--- src/rtl/i2c_arbiter_if.sv ---
// i2c_arbiter_if: bundles the two requester ports (m0_*, m1_*) and the
// i2c_dri command/response signals used by i2c_arbiter.
//   slave  modport : arbiter side (requester commands and i2c_dri responses in,
//                    requester responses and i2c_dri commands out)
//   master modport : environment side (requesters plus i2c_dri), the mirror image
// WIDTH sets the width of every reg_num field.
interface i2c_arbiter_if #(parameter int WIDTH = 8);
  // requester 0
  logic             m0_exec, m0_rh_wl, m0_bit_ctrl;
  logic [6:0]       m0_slave_addr;
  logic [15:0]      m0_addr;
  logic [7:0]       m0_data_w;
  logic [WIDTH-1:0] m0_reg_num;
  logic [7:0]       m0_data_r;
  logic             m0_byte_done, m0_ack, m0_done, m0_err, m0_busy;
  // requester 1
  logic             m1_exec, m1_rh_wl, m1_bit_ctrl;
  logic [6:0]       m1_slave_addr;
  logic [15:0]      m1_addr;
  logic [7:0]       m1_data_w;
  logic [WIDTH-1:0] m1_reg_num;
  logic [7:0]       m1_data_r;
  logic             m1_byte_done, m1_ack, m1_done, m1_err, m1_busy;
  // i2c_dri side
  logic             i2c_exec, i2c_rh_wl, bit_ctrl;
  logic [6:0]       slave_addr;
  logic [15:0]      i2c_addr;
  logic [7:0]       i2c_data_w;
  logic [WIDTH-1:0] reg_num;
  logic [7:0]       i2c_data_r;
  logic             i2c_done, once_byte_done, i2c_ack;

  modport slave (
    input  m0_exec, m0_rh_wl, m0_slave_addr, m0_addr, m0_data_w, m0_bit_ctrl, m0_reg_num,
    input  m1_exec, m1_rh_wl, m1_slave_addr, m1_addr, m1_data_w, m1_bit_ctrl, m1_reg_num,
    input  i2c_data_r, i2c_done, once_byte_done, i2c_ack,
    output m0_data_r, m0_byte_done, m0_ack, m0_done, m0_err, m0_busy,
    output m1_data_r, m1_byte_done, m1_ack, m1_done, m1_err, m1_busy,
    output i2c_exec, i2c_rh_wl, slave_addr, i2c_addr, i2c_data_w, bit_ctrl, reg_num
  );

  modport master (
    output m0_exec, m0_rh_wl, m0_slave_addr, m0_addr, m0_data_w, m0_bit_ctrl, m0_reg_num,
    output m1_exec, m1_rh_wl, m1_slave_addr, m1_addr, m1_data_w, m1_bit_ctrl, m1_reg_num,
    output i2c_data_r, i2c_done, once_byte_done, i2c_ack,
    input  m0_data_r, m0_byte_done, m0_ack, m0_done, m0_err, m0_busy,
    input  m1_data_r, m1_byte_done, m1_ack, m1_done, m1_err, m1_busy,
    input  i2c_exec, i2c_rh_wl, slave_addr, i2c_addr, i2c_data_w, bit_ctrl, reg_num
  );
endinterface

--- src/rtl/i2c_arbiter.sv ---
// i2c_arbiter: shares one i2c_dri between two requesters (m0, m1).
// Each requester posts a command with a one-cycle mX_exec pulse; the command
// is latched and held pending (mX_busy) until its transfer completes.  Pending
// requests are granted round-robin, issued to i2c_dri with a one-cycle
// i2c_exec, and byte-level responses are routed back to the granted requester.
// A WAIT watchdog aborts a transfer after TIMEOUT cycles with mX_err = 1.
// Ports:
//   clk   - i2c driver clock (dri_clk)
//   rst_n - asynchronous active-low reset
//   bus   - i2c_arbiter_if.slave (requester and i2c_dri signals)
module i2c_arbiter #(
  parameter int WIDTH   = 8,
  parameter int TIMEOUT = 65535
) (
  input logic           clk,
  input logic           rst_n,
  i2c_arbiter_if.slave  bus
);

  typedef enum logic [1:0] {IDLE, ISSUE, WAIT, DONE} state_t;

  localparam logic [15:0] TLIM = 16'(TIMEOUT - 1);

  state_t           state;
  logic             grant, last_grant, pick;
  logic [1:0]       pend, done_q, err_q, sel;
  logic [15:0]      tcnt;

  // requester inputs gathered into indexable form
  logic [1:0]       exec_in, rw_in, bc_in;
  logic [6:0]       sa_in   [2];
  logic [15:0]      addr_in [2];
  logic [7:0]       dw_in   [2];
  logic [WIDTH-1:0] rn_in   [2];

  // per-requester command registers
  logic [1:0]       c_rw, c_bc;
  logic [6:0]       c_sa   [2];
  logic [15:0]      c_addr [2];
  logic [WIDTH-1:0] c_rn   [2];
  logic [7:0]       data_r_q [2];

  // registered i2c_dri command outputs
  logic             exec_q, rw_q, bc_q;
  logic [6:0]       sa_q;
  logic [15:0]      addr_q;
  logic [WIDTH-1:0] rn_q;

  assign exec_in    = {bus.m1_exec, bus.m0_exec};
  assign rw_in      = {bus.m1_rh_wl, bus.m0_rh_wl};
  assign bc_in      = {bus.m1_bit_ctrl, bus.m0_bit_ctrl};
  assign sa_in[0]   = bus.m0_slave_addr;
  assign sa_in[1]   = bus.m1_slave_addr;
  assign addr_in[0] = bus.m0_addr;
  assign addr_in[1] = bus.m1_addr;
  assign dw_in[0]   = bus.m0_data_w;
  assign dw_in[1]   = bus.m1_data_w;
  assign rn_in[0]   = bus.m0_reg_num;
  assign rn_in[1]   = bus.m1_reg_num;

  // On a tie the requester that was not served last wins.
  assign pick = (&pend) ? ~last_grant : pend[1];
  // One-hot of the requester currently connected to i2c_dri responses.
  assign sel  = (state == WAIT) ? (grant ? 2'b10 : 2'b01) : 2'b00;

  // Request capture.  A new exec during the requester's own done cycle is
  // accepted: the set takes priority over the clear.
  always_ff @(posedge clk or negedge rst_n) begin
    if (!rst_n) begin
      pend <= '0;
      c_rw <= '0;
      c_bc <= '0;
      for (int unsigned i = 0; i < 2; i++) begin
        c_sa[i]     <= '0;
        c_addr[i]   <= '0;
        c_rn[i]     <= '0;
        data_r_q[i] <= '0;
      end
    end else begin
      for (int unsigned i = 0; i < 2; i++) begin
        if (exec_in[i] && (!pend[i] || done_q[i])) begin
          pend[i]   <= 1'b1;
          c_rw[i]   <= rw_in[i];
          c_bc[i]   <= bc_in[i];
          c_sa[i]   <= sa_in[i];
          c_addr[i] <= addr_in[i];
          c_rn[i]   <= rn_in[i];
        end else if (done_q[i]) begin
          pend[i] <= 1'b0;
        end
        if (sel[i]) data_r_q[i] <= bus.i2c_data_r;
      end
    end
  end

  // Arbitration / transfer FSM.  exec_q and done_q/err_q are set on the
  // transition into ISSUE/DONE so they are high exactly during that state.
  always_ff @(posedge clk or negedge rst_n) begin
    if (!rst_n) begin
      state      <= IDLE;
      grant      <= 1'b0;
      last_grant <= 1'b1;
      tcnt       <= '0;
      exec_q     <= 1'b0;
      rw_q       <= 1'b0;
      bc_q       <= 1'b0;
      sa_q       <= '0;
      addr_q     <= '0;
      rn_q       <= '0;
      done_q     <= '0;
      err_q      <= '0;
    end else begin
      exec_q <= 1'b0;
      done_q <= '0;
      err_q  <= '0;
      case (state)
        IDLE: if (|pend) begin
          grant  <= pick;
          exec_q <= 1'b1;
          rw_q   <= c_rw[pick];
          bc_q   <= c_bc[pick];
          sa_q   <= c_sa[pick];
          addr_q <= c_addr[pick];
          rn_q   <= c_rn[pick];
          tcnt   <= '0;
          state  <= ISSUE;
        end
        ISSUE: begin
          tcnt  <= '0;
          state <= WAIT;
        end
        WAIT: begin
          if (bus.i2c_done) begin
            done_q[grant] <= 1'b1;
            state         <= DONE;
          end else if (tcnt == TLIM) begin
            // this WAIT cycle is the TIMEOUT-th one
            done_q[grant] <= 1'b1;
            err_q[grant]  <= 1'b1;
            state         <= DONE;
          end else begin
            tcnt <= tcnt + 16'd1;
          end
        end
        DONE: begin
          last_grant <= grant;
          state      <= IDLE;
        end
        default: state <= IDLE;
      endcase
    end
  end

  assign bus.i2c_exec   = exec_q;
  assign bus.i2c_rh_wl  = rw_q;
  assign bus.bit_ctrl   = bc_q;
  assign bus.slave_addr = sa_q;
  assign bus.i2c_addr   = addr_q;
  assign bus.reg_num    = rn_q;
  // Write data is live so a requester can refresh it after each byte_done;
  // forced to zero when idle so it is quiet in and after reset.
  assign bus.i2c_data_w = (state == IDLE) ? '0 : dw_in[grant];

  assign bus.m0_byte_done = sel[0] & bus.once_byte_done;
  assign bus.m1_byte_done = sel[1] & bus.once_byte_done;
  assign bus.m0_ack       = sel[0] & bus.i2c_ack;
  assign bus.m1_ack       = sel[1] & bus.i2c_ack;
  assign bus.m0_data_r    = sel[0] ? bus.i2c_data_r : data_r_q[0];
  assign bus.m1_data_r    = sel[1] ? bus.i2c_data_r : data_r_q[1];
  assign bus.m0_done      = done_q[0];
  assign bus.m1_done      = done_q[1];
  assign bus.m0_err       = err_q[0];
  assign bus.m1_err       = err_q[1];
  assign bus.m0_busy      = pend[0];
  assign bus.m1_busy      = pend[1];

endmodule

--- src/flat_wrapper.sv ---
// flat-port wrapper written by rule: the top's interface ports become plain ports
module i2c_arbiter_flat 
#(
  parameter int WIDTH   = 8,
  parameter int TIMEOUT = 65535
)
  (clk, rst_n, bus_m0_exec, bus_m0_rh_wl, bus_m0_slave_addr, bus_m0_addr, bus_m0_data_w, bus_m0_bit_ctrl, bus_m0_reg_num, bus_m1_exec, bus_m1_rh_wl, bus_m1_slave_addr, bus_m1_addr, bus_m1_data_w, bus_m1_bit_ctrl, bus_m1_reg_num, bus_i2c_data_r, bus_i2c_done, bus_once_byte_done, bus_i2c_ack, bus_m0_data_r, bus_m0_byte_done, bus_m0_ack, bus_m0_done, bus_m0_err, bus_m0_busy, bus_m1_data_r, bus_m1_byte_done, bus_m1_ack, bus_m1_done, bus_m1_err, bus_m1_busy, bus_i2c_exec, bus_i2c_rh_wl, bus_slave_addr, bus_i2c_addr, bus_i2c_data_w, bus_bit_ctrl, bus_reg_num);
  i2c_arbiter_if #(.WIDTH(WIDTH)) bus_i ();
  input logic clk;
  input logic rst_n;
  input wire logic [$bits(bus_i.m0_exec)-1:0] bus_m0_exec;
  input wire logic [$bits(bus_i.m0_rh_wl)-1:0] bus_m0_rh_wl;
  input wire logic [$bits(bus_i.m0_slave_addr)-1:0] bus_m0_slave_addr;
  input wire logic [$bits(bus_i.m0_addr)-1:0] bus_m0_addr;
  input wire logic [$bits(bus_i.m0_data_w)-1:0] bus_m0_data_w;
  input wire logic [$bits(bus_i.m0_bit_ctrl)-1:0] bus_m0_bit_ctrl;
  input wire logic [$bits(bus_i.m0_reg_num)-1:0] bus_m0_reg_num;
  input wire logic [$bits(bus_i.m1_exec)-1:0] bus_m1_exec;
  input wire logic [$bits(bus_i.m1_rh_wl)-1:0] bus_m1_rh_wl;
  input wire logic [$bits(bus_i.m1_slave_addr)-1:0] bus_m1_slave_addr;
  input wire logic [$bits(bus_i.m1_addr)-1:0] bus_m1_addr;
  input wire logic [$bits(bus_i.m1_data_w)-1:0] bus_m1_data_w;
  input wire logic [$bits(bus_i.m1_bit_ctrl)-1:0] bus_m1_bit_ctrl;
  input wire logic [$bits(bus_i.m1_reg_num)-1:0] bus_m1_reg_num;
  input wire logic [$bits(bus_i.i2c_data_r)-1:0] bus_i2c_data_r;
  input wire logic [$bits(bus_i.i2c_done)-1:0] bus_i2c_done;
  input wire logic [$bits(bus_i.once_byte_done)-1:0] bus_once_byte_done;
  input wire logic [$bits(bus_i.i2c_ack)-1:0] bus_i2c_ack;
  output wire logic [$bits(bus_i.m0_data_r)-1:0] bus_m0_data_r;
  output wire logic [$bits(bus_i.m0_byte_done)-1:0] bus_m0_byte_done;
  output wire logic [$bits(bus_i.m0_ack)-1:0] bus_m0_ack;
  output wire logic [$bits(bus_i.m0_done)-1:0] bus_m0_done;
  output wire logic [$bits(bus_i.m0_err)-1:0] bus_m0_err;
  output wire logic [$bits(bus_i.m0_busy)-1:0] bus_m0_busy;
  output wire logic [$bits(bus_i.m1_data_r)-1:0] bus_m1_data_r;
  output wire logic [$bits(bus_i.m1_byte_done)-1:0] bus_m1_byte_done;
  output wire logic [$bits(bus_i.m1_ack)-1:0] bus_m1_ack;
  output wire logic [$bits(bus_i.m1_done)-1:0] bus_m1_done;
  output wire logic [$bits(bus_i.m1_err)-1:0] bus_m1_err;
  output wire logic [$bits(bus_i.m1_busy)-1:0] bus_m1_busy;
  output wire logic [$bits(bus_i.i2c_exec)-1:0] bus_i2c_exec;
  output wire logic [$bits(bus_i.i2c_rh_wl)-1:0] bus_i2c_rh_wl;
  output wire logic [$bits(bus_i.slave_addr)-1:0] bus_slave_addr;
  output wire logic [$bits(bus_i.i2c_addr)-1:0] bus_i2c_addr;
  output wire logic [$bits(bus_i.i2c_data_w)-1:0] bus_i2c_data_w;
  output wire logic [$bits(bus_i.bit_ctrl)-1:0] bus_bit_ctrl;
  output wire logic [$bits(bus_i.reg_num)-1:0] bus_reg_num;
  assign bus_i.m0_exec = bus_m0_exec;
  assign bus_i.m0_rh_wl = bus_m0_rh_wl;
  assign bus_i.m0_slave_addr = bus_m0_slave_addr;
  assign bus_i.m0_addr = bus_m0_addr;
  assign bus_i.m0_data_w = bus_m0_data_w;
  assign bus_i.m0_bit_ctrl = bus_m0_bit_ctrl;
  assign bus_i.m0_reg_num = bus_m0_reg_num;
  assign bus_i.m1_exec = bus_m1_exec;
  assign bus_i.m1_rh_wl = bus_m1_rh_wl;
  assign bus_i.m1_slave_addr = bus_m1_slave_addr;
  assign bus_i.m1_addr = bus_m1_addr;
  assign bus_i.m1_data_w = bus_m1_data_w;
  assign bus_i.m1_bit_ctrl = bus_m1_bit_ctrl;
  assign bus_i.m1_reg_num = bus_m1_reg_num;
  assign bus_i.i2c_data_r = bus_i2c_data_r;
  assign bus_i.i2c_done = bus_i2c_done;
  assign bus_i.once_byte_done = bus_once_byte_done;
  assign bus_i.i2c_ack = bus_i2c_ack;
  assign bus_m0_data_r = bus_i.m0_data_r;
  assign bus_m0_byte_done = bus_i.m0_byte_done;
  assign bus_m0_ack = bus_i.m0_ack;
  assign bus_m0_done = bus_i.m0_done;
  assign bus_m0_err = bus_i.m0_err;
  assign bus_m0_busy = bus_i.m0_busy;
  assign bus_m1_data_r = bus_i.m1_data_r;
  assign bus_m1_byte_done = bus_i.m1_byte_done;
  assign bus_m1_ack = bus_i.m1_ack;
  assign bus_m1_done = bus_i.m1_done;
  assign bus_m1_err = bus_i.m1_err;
  assign bus_m1_busy = bus_i.m1_busy;
  assign bus_i2c_exec = bus_i.i2c_exec;
  assign bus_i2c_rh_wl = bus_i.i2c_rh_wl;
  assign bus_slave_addr = bus_i.slave_addr;
  assign bus_i2c_addr = bus_i.i2c_addr;
  assign bus_i2c_data_w = bus_i.i2c_data_w;
  assign bus_bit_ctrl = bus_i.bit_ctrl;
  assign bus_reg_num = bus_i.reg_num;
  i2c_arbiter #(.WIDTH(WIDTH), .TIMEOUT(TIMEOUT)) u_core (.clk(clk), .rst_n(rst_n), .bus(bus_i));
endmodule
--- config.mk ---
export PLATFORM = ihp-sg13g2
export DESIGN_NAME = i2c_arbiter_flat
export DESIGN_NICKNAME = d
export VERILOG_FILES = /design/src/rtl/i2c_arbiter_if.sv /design/src/rtl/i2c_arbiter.sv /design/src/flat_wrapper.sv
export SDC_FILE = /design/constraint.sdc
export NUM_CORES = 1
export LEC_CHECK = 0
export BUFFER_PORTS_ARGS = -buffer_cell sg13g2_buf_2
export CORE_MARGIN = 35
export CORE_UTILIZATION = 58
export CTS_BUF_LIST = sg13g2_buf_16
export CTS_CLUSTER_SIZE = 5
export DETAILED_ROUTE_END_ITERATION = 10
export PLACE_DENSITY = 0.88
export SLEW_MARGIN = 20
export SYNTH_ARGS = -nofsm -noshare
export SYNTH_HDL_FRONTEND = slang
export SYNTH_SLANG_ARGS = --single-unit
--- constraint.sdc ---
create_clock -name clk -period 2.3 [get_ports clk]
set_clock_uncertainty 0.1 [all_clocks]
set_input_delay 0.23 -clock clk [delete_from_list [all_inputs] [get_ports clk]]
set_output_delay 0.23 -clock clk [all_outputs]
set_load 0.05 [all_outputs]
==> flow_summary.ini, run 1 <==
[logic_synthesis]
yosys.area.top_type = dfrbpq_1
syn_nets = 577
syn_area_per_cell_um2 = 23.8
synth_area_leaders = dfrbpq_1, mux2_1, nand2_1
synth_seq_cells = 142
synthCells = 480
synth_area_mm2 = 0.0114
yosys_warnings = 1
synth_cell_types = 31
ys_seq_area_share_pct = 60.9
ys.flop_type = dfrbpq_1
yosysTopAreaCellShare_pct = 60.9

[setup_path]
crit_fanout = 8
crit_path_end_kind = primary output
slowest_delay_ns = 0.27
worst_ep_arrival_time_ns = 1.69
worst_setup_path_start_kind = register
crit_type = register to primary output
crit_required_ns = 1.97
cp_slowest_cell = buf_1
crit_chain = inv_1 > nand2_1 > nor2_1 > buf_1 > mux2_1 > buf_2

[route]
wirelength_mm = 31.3
ant_nets = 0
vias_per_cell = 6.86
route.metal3.wl_mm = 12.2
wl_metal4_mm = 1.32
metal2_length_mm = 17.8
first_pass_iters = 5
drt_iter0_markers = 472
wire_per_inst_um = 42.6
vias = 5045
drc_errors = 0

[power]
p_clk_share_pct = 31.8
p_total_mw = 13.3
p_seq_share_pct = 40.0
ir_worst_vdd_mv = 18.5
p_leak_nw = 416
p_comb_share_pct = 28.1
swShare_pct = 28.1
intPower_mw = 9.54
switchingPower_mw = 3.72
power.density_mw_per_mm2 = 866

[grt]
gr-total-overflow = 0
grt_start_max_net_pins = 17
grtUsageTotal_pct = 8.65
antenna_found_initial = 0
grt_pass1_wl_mm = 42.2
grt_pass1_vias = 4947

[sta]
period_needed_ns = 2.02
drv_fanout = 1
fmax_mhz = 496
fin_ws_ns = 0.282
period_share_pct = 87.7
max_slew_margin_pct = 83.7
slew_violations = 0
final.setup.tns_ns = 0
worstMarginPinSlew_ns = 0.408
hold_viol = 0
setup_violations = 0
rsz0062_at_grt = no

[run]
cap_viol_max_count = 0

[clocking]
cts_root_buf = buf_16
cts_tree = done
ctsResizeCount = 0
clk_pin_slew_worst_paths_ns = 0.02
cts_sinks = 142
htreeDepth = 5
clk_path_buf_depth = 3
numCtsBuffers = 49
clk_latency_ns = 0.29

[place]
place_area_mm2 = 0.0129
port_buffers = 164
dp_slack_ns = 0.645
post-dp-hpwl_mm = 20.9
gp_congestion = 0.585

[min_path]
hold_class = input pin to register

[floorplan]
core-area_mm2 = 0.0191
ioPinCount = 165
fp.dieH_um = 210
rows = 36
dieArea_mm2 = 0.0442
num_tap_cells = 0
start_util_pct = 59.9
die_w_um = 210

[outcome]
violations = max-fanout violations
status = complete, but fails checks

[final_layout]
n_antenna_cell = 0
n_fill_cell = 546
utilization_pct = 80.3
syn2layout_area_growth_pct = 34.2
final_nets = 820
design_area_mm2 = 0.0153
drive_above_1_share_pct = 30.2
-- stage by stage --
step / hold slack [ns] / instances
after detailed placement: 0.166 / 666
after CTS: 0.0135 / 730
after global routing: -0.0109 / 735
after global placement: 0.165 / 666
after floorplan: 0.164 / 480
final: 0.0162 / 735
-- flip-flops by register name (all words and copies together) (netlist names) --
signal / cells
u_core.state: 2
u_core.pend: 2
u_core.bus.i2c_rh_wl: 1
u_core.c_rw: 2
u_core.bus.slave_addr: 7
u_core.c_bc: 2
u_core.done_q: 2
u_core.bus.i2c_addr: 16
u_core.bus.bit_ctrl: 1
u_core.grant: 1
u_core.data_r_q: 16
u_core.bus.i2c_exec: 1
u_core.err_q: 2
u_core.c_rn: 16
u_core.c_addr: 32
u_core.last_grant: 1
u_core.bus.reg_num: 8
u_core.c_sa: 14
u_core.tcnt: 16
-- path summary, 6_finish.rpt --
check                      slack [ns]             from  cells past startpoint           endpoint
setup / recovery                 0.28  u_core.state[0]                      6   bus_m0_data_r[7]
hold / removal                   0.02      bus_m0_exec                      2     u_core.pend[0]
setup reg to reg                 0.57  u_core.state[1]                      7     u_core.tcnt[8]
hold reg to reg                  0.18     u_core.grant                      1   u_core.done_q[0]
max in group asynchronous        1.18            rst_n                      4  u_core.c_addr[24]
min in group asynchronous        0.29            rst_n                      2     u_core.tcnt[3]
-- cell usage after synthesis, drive strengths merged, types with 5 or more instances --
cell type / number
and2: 6
buf: 32
nand4: 7
mux2: 148
or2: 6
nand2b: 5
a21oi: 23
dfrbpq: 142
o21ai: 17
nor2: 13
inv: 20
nand2: 30
a22oi: 7
-- logic make-up after synthesis --
logic type,after synthesis,share of synthesized area [%]
buffers and inverters,52,4.29
multiplexers,148,23.5
AND/OR/NAND/NOR,87,6.90
XOR/XNOR,1,0.127
AO/OA/AOI/OAI,50,4.23
flip-flops,142,60.9
-- worst max-delay path, delay by kind of cell (launching register included) --
kind                   cells  cell delay, ns
DFF                        1            0.24
and+or+nand+nor            2            0.37
muxes                      1            0.25
buffers and inverters      3            0.53
-- placed cells by master (no fill, tap or decap), types with 2 or more instances in the layout --
cell	Yosys	routed
and4_1	2	2
buf_16	1	49
nor2_1	11	11
and3_1	3	3
nor2_2	2	2
and2_1	6	6
nor3_1	3	3
nand3_1	4	4
dlygate4sd3_1	0	6
nand4_1	7	7
nand2_1	30	30
nand2b_1	5	5
nor4_1	3	3
a21oi_1	22	22
a22oi_1	7	7
or2_1	6	6
inv_1	19	33
buf_2	7	167
or3_1	2	2
a21o_1	3	3
dfrbpq_1	142	142
o21ai_1	17	17
buf_1	17	51
mux2_1	148	148
-- cell type report --
class | instances | area (µm²) | share of cell area (%)
clock buffers | 49 | 2220 | 14.5
repair buffers | 224 | 1980 | 12.9
inverters | 20 | 111 | 0.722
multi-input cells | 286 | 3970 | 25.9
flip-flops and latches | 142 | 6960 | 45.4
clock inverters | 14 | 76.2 | 0.497
-- timing repair --
| item | CTS | global route |
|---|---|---|
| hold buffers | 1 | 5 |
| hold endpoints to repair | 2 | 5 |
| setup buffers | 0 | 0 |
-- metal layers --
layer | up-vias | global-route usage, % | part of all wire [%]
Metal2 | 2556 | 23.1 | 57
Metal4 | 0 | 0.339 | 4.2
Metal5 | - | 0 | 0
Metal1 | 2299 | - | -
Metal3 | 190 | 12.3 | 39
-- power by group through the flow --
stage | Sequential, mW | Clock (mW) | Combinational, mW
2_1_floorplan | 5.61 | 0 | 2.28
3_3_place_gp | 5.22 | 0 | 3.47
3_5_place_dp | 5.26 | 0 | 3.57
4_1_cts | 5.29 | 4.19 | 3.69
5_1_grt | 5.38 | 4.33 | 3.93
6_report | 5.31 | 4.22 | 3.73
Note: power is estimated with default switching activity, not from simulation.
==> run 2, diff against run 1 <==
- ABC_AREA: default -> 1
==> run 2 against run 1 <==
Against the previous run:
- the run still ends with max-fanout violations unresolved
- area after synthesis fell by 0.75%
- setup slack improved by 0.13 ns
- cell count is 19% higher
- largest cell class unchanged
==> flow_summary.ini, run 2 <==
[power]
ir_worst_vdd_mv = 30.0
p_leak_nw = 398
power.density_mw_per_mm2 = 856

[setup_path]
crit_fanout = 8
crit_required_ns = 1.97
crit_type = register to primary output
worst_setup_path_start_kind = register
crit_path_end_kind = primary output
worst_ep_arrival_time_ns = 1.56

[clocking]
cts_hold_buffers = 0
cts_sinks = 142
cts_setup_buffers = 0
cts_root_buf = buf_16
htreeDepth = 5
clk_path_buf_depth = 3
numCtsBuffers = 49
cts_tree = done
clk_pin_slew_worst_paths_ns = 0.02
clk_latency_ns = 0.29
ctsResizeCount = 0

[logic_synthesis]
synthCells = 617
synth-compound-area-share_pct = 10.0
yosysTopAreaCellShare_pct = 61.4
synth_mux_area_share_pct = 9.13
synth_cell_types = 24
synth_most_common_cell = dfrbpq_1
synth_common_cells = dfrbpq_1, nand2_1, inv_1
syn_nets = 714
synth_area_mm2 = 0.0113
yosys.area.top_type = dfrbpq_1
yosys_warnings = 1
synth-simple-area-share_pct = 13.0
syn_area_per_cell_um2 = 18.4
ys.flop_type = dfrbpq_1
synth_seq_cells = 142
ys_seq_area_share_pct = 61.4
synth_comb_area_leader = simple AND/OR/NAND/NOR gates
synth_area_leaders = dfrbpq_1, mux2_1, nand2_1
synth_xor_area_share_pct = 0

[route]
first_pass_iters = 5
wire_per_inst_um = 35.4
wirelength_mm = 31.0
drc_errors = 0
drt_iter0_markers = 391
vias = 5750
vias_per_cell = 6.56
ant_nets = 0

[run]
cap_viol_max_count = 0

[final_layout]
largest_reg_flops = 32
utilization_pct = 80.6
n_antenna_cell = 0
mostFrequentLayoutCells = buf_2, dfrbpq_1, nand2_1
final_nets = 962
drive_above_1_share_pct = 26.5
syn2layout_area_growth_pct = 35.1
max_flop_register = u_core.c_addr
layout_commonest_cell = buf_2

[grt]
antenna_found_initial = 0
grt_start_max_net_pins = 17
grt_pass1_vias = 5686
grtUsageTotal_pct = 9.07
grt_pass1_wl_mm = 45.3
gr-total-overflow = 0

[floorplan]
dieArea_mm2 = 0.0440
fp.dieH_um = 210
core-area_mm2 = 0.0190
ioPinCount = 165
rows = 36
start_util_pct = 59.6
num_tap_cells = 0
die_w_um = 210

[sta]
period_needed_ns = 1.89
period_share_pct = 82.2
drv_fanout = 1
setup_violations = 0
max_slew_margin_pct = 84.4
hold_viol = 0
worstMarginPinSlew_ns = 0.392
fmax_mhz = 529
rsz0062_at_grt = no
slew_violations = 0
final.setup.tns_ns = 0

[place]
post-dp-hpwl_mm = 21.8
port_buffers = 164
gp_congestion = 0.619

[outcome]
status = complete, but fails checks
violations = max-fanout violations

[min_path]
hold_class = input pin to register
run 2: final cells by class:
class	instances	area [µm²]
clock inverters	14	76.2
clock buffers	49	2220
inverters	79	435
fillers	593	3700
multi-input cells	363	3650
flip-flops and latches	142	6960
repair buffers	230	1970
run 2: power breakdown:
group          internal, mW  switching, mW
registers              4.85          0.423
clock network          3.10           1.10
logic                  1.13           2.51
total                  9.08           4.03
run 2: final timing paths:
check / startpoint / endpoint / slack [ns] / cells past startpoint
max reg2reg: u_core.state[1] / u_core.tcnt[4] / 0.56 / 9
min in group asynchronous: rst_n / u_core.c_addr[1] / 0.08 / 1
min reg2reg: u_core.c_addr[6] / u_core.bus.i2c_addr[6] / 0.20 / 2
min: bus_m0_slave_addr[6] / u_core.c_sa[13] / 0.03 / 3
max: u_core.state[1] / bus_m1_data_r[6] / 0.41 / 7
max in group asynchronous: rst_n / u_core.bus.bit_ctrl / 1.26 / 4
run 2: kinds of logic after synthesis:
| kind of cell | count (synthesis) |
|---|---|
| mux | 57 |
| buf+inv | 112 |
| flops | 142 |
| simple gates | 187 |
| compound gates | 119 |
run 2: metal layers:
metal | part of all wire, % | vias up | GRT usage (%) | wire [µm]
Metal1 | - | 2646 | - | -
Metal2 | 49 | 2794 | 22.4 | 15200
Metal3 | 45 | 302 | 14.3 | 13800
Metal4 | 6.3 | 8 | 0.369 | 1950
Metal5 | 0.11 | - | 0 | 35
run 2: stage by stage:
stage	area, µm²	hold slack, ns	setup slack [ns]	power (mW)	cells
finish	15300	0.0266	0.411	13.1	877
detailed placement	13000	0.181	0.729	8.71	814
floorplan	11300	0.166	0.790	7.55	617
global placement	13000	0.176	0.854	8.54	814
CTS	15300	0.00821	0.440	13.1	877
global route	15300	0.00114	0.309	13.5	877
run 2: worst max-delay path, cell delays in order, from the launching register on:
cell and delay (ns):
dfrbpq_1 0.21, inv_1 0.07, nor2_1 0.14, nand2_1 0.19, buf_1 0.18, buf_1 0.16, o21ai_1 0.14, buf_2 0.19
==> run 3, diff against run 2 <==
- CORE_UTILIZATION: 58 -> 54
- PLACE_DENSITY: 0.88 -> 0.82
- clock period: 2.3 -> 1.9 ns (I/O delays scaled with it)
==> run 3 against run 2 <==
Against the previous run:
- the flow still finishes with violations (max-fanout violations)
- sequential share of layout area decreased by 2.9 points
- hold slack lost 0.0092 ns
- sequential power is 21% higher
- non-clock buffer count increased by 68
- critical path depth shrank 1
- critical endpoint is now bus_m1_data_r[3]
==> flow_summary.ini, run 3 (synthesis gave the netlist of run 2 again) <==
[final_layout]
multi_input_comb_area_mm2 = 0.00365
stdcell_count = 945
drive_above_1_share_pct = 24.8
final_nets = 1030
max_flop_register = u_core.c_addr
mostFrequentLayoutCells = buf_2, dfrbpq_1, nand2_1
largest_reg_flops = 32
syn2layout_area_growth_pct = 44.3
layout_commonest_cell = buf_2
n_fill_cell = 669
n_antenna_cell = 0
regArea_mm2 = 0.00696

[route]
drc_errors = 0
wl_metal4_mm = 2.18
vias = 5866
wirelength_mm = 32.9
first_pass_iters = 4
ant_nets = 0
wire_per_inst_um = 34.8
drt_iter0_markers = 475
route.metal3.wl_mm = 14.1
metal2_length_mm = 16.6
vias_per_cell = 6.21

[sta]
rsz0062_at_grt = no
setup_violations = 0
hold_viol = 0
timing.hold.ws_ns = 0.0173
period_share_pct = 89.4
slew_violations = 0
max_slew_margin_pct = 87.7
worstMarginPinSlew_ns = 0.309
drv_fanout = 1
final.setup.tns_ns = 0
fmax_mhz = 589
period_needed_ns = 1.70

[clocking]
cts_setup_buffers = 0
cts_sinks = 142
ctsResizeCount = 0
cts_tree = done
cts_root_buf = buf_16
clk_path_buf_depth = 3
htreeDepth = 5
cts_hold_buffers = 58
numCtsBuffers = 49
clk_pin_slew_worst_paths_ns = 0.02
clk_latency_ns = 0.29

[setup_path]
crit_path_end_kind = primary output
crit_required_ns = 1.61
worst_ep_arrival_time_ns = 1.41
reg2reg_from = u_core.tcnt[6]
crit_fanout = 8
worst_setup_path_start_kind = register
crit_type = register to primary output
worstSetupStartpoint = u_core.state[1]

[floorplan]
fp.dieH_um = 215
num_tap_cells = 0
rows = 37
die_w_um = 215
dieArea_mm2 = 0.0462
ioPinCount = 165
core-area_mm2 = 0.0202
start_util_pct = 56.1

[power]
p_leak_nw = 424
ir_worst_vdd_mv = 21.7
power.density_mw_per_mm2 = 979

[grt]
grt_pass1_vias = 5918
grt_pass1_wl_mm = 47.3
grt_use_metal3_pct = 14.1
top_usage_layer = Metal2
grtUsageTotal_pct = 9.35
grt_start_max_net_pins = 17
antenna_found_initial = 0
use_metal2_pct = 23.5
gr-total-overflow = 0
use_metal4_pct = 0.930

[min_path]
hold_class = input pin to register
hold_path.startpoint = bus_m0_slave_addr[2]

[run]
cap_viol_max_count = 0

[place]
gp_congestion = 0.611
port_buffers = 164
dp_cells = 824
post-dp-hpwl_mm = 21.6

[outcome]
status = complete, but fails checks
violations = max-fanout violations
[run 3: through the flow]
stage | utilization [%] | power [mW] | instance area, µm² | setup slack [ns]
CTS | 80.9 | 15.8 | 16300 | 0.201
global route | 80.9 | 16.6 | 16300 | 0.0649
detailed placement | 64.8 | 10.6 | 13100 | 0.452
finish | 80.9 | 16.0 | 16300 | 0.201
floorplan | - | 9.14 | 11300 | 0.390
global placement | 64.8 | 10.4 | 13100 | 0.577
[run 3: layout make-up]
class                      instances  area share (%)
sequential                       142            42.5
clock buffer                      49            13.6
inverter                          79            2.66
timing repair buffer             298            18.4
multi-input combinational        363            22.3
clock inverter                    14           0.466
[run 3: critical path, stage by stage (launching register included)]
cell and delay [ns]:
dfrbpq_1 0.20, inv_1 0.06, nor2_1 0.11, nand2_1 0.20
buf_1 0.20, o21ai_1 0.17, buf_2 0.19
[run 3: final timing paths]
kind / to / slack [ns] / cells after the start
setup / recovery: bus_m1_data_r[3] / 0.20 / 6
hold / removal: u_core.c_sa[9] / 0.02 / 2
setup reg to reg: u_core.tcnt[11] / 0.40 / 10
hold reg to reg: u_core.c_sa[13] / 0.19 / 2
max in group asynchronous: u_core.c_addr[8] / 1.01 / 4
min in group asynchronous: u_core.c_addr[26] / 0.28 / 2
[run 3: power by group]
group	switching [mW]	internal [mW]
clock network	1.34	3.75
logic	3.03	1.47
registers	0.531	5.88
[run 3: per-layer routing]
metal	share of wire, %	vias up
Metal1	-	2798
Metal2	50	2786
Metal3	43	278
Metal4	6.6	4
Metal5	0.15	-
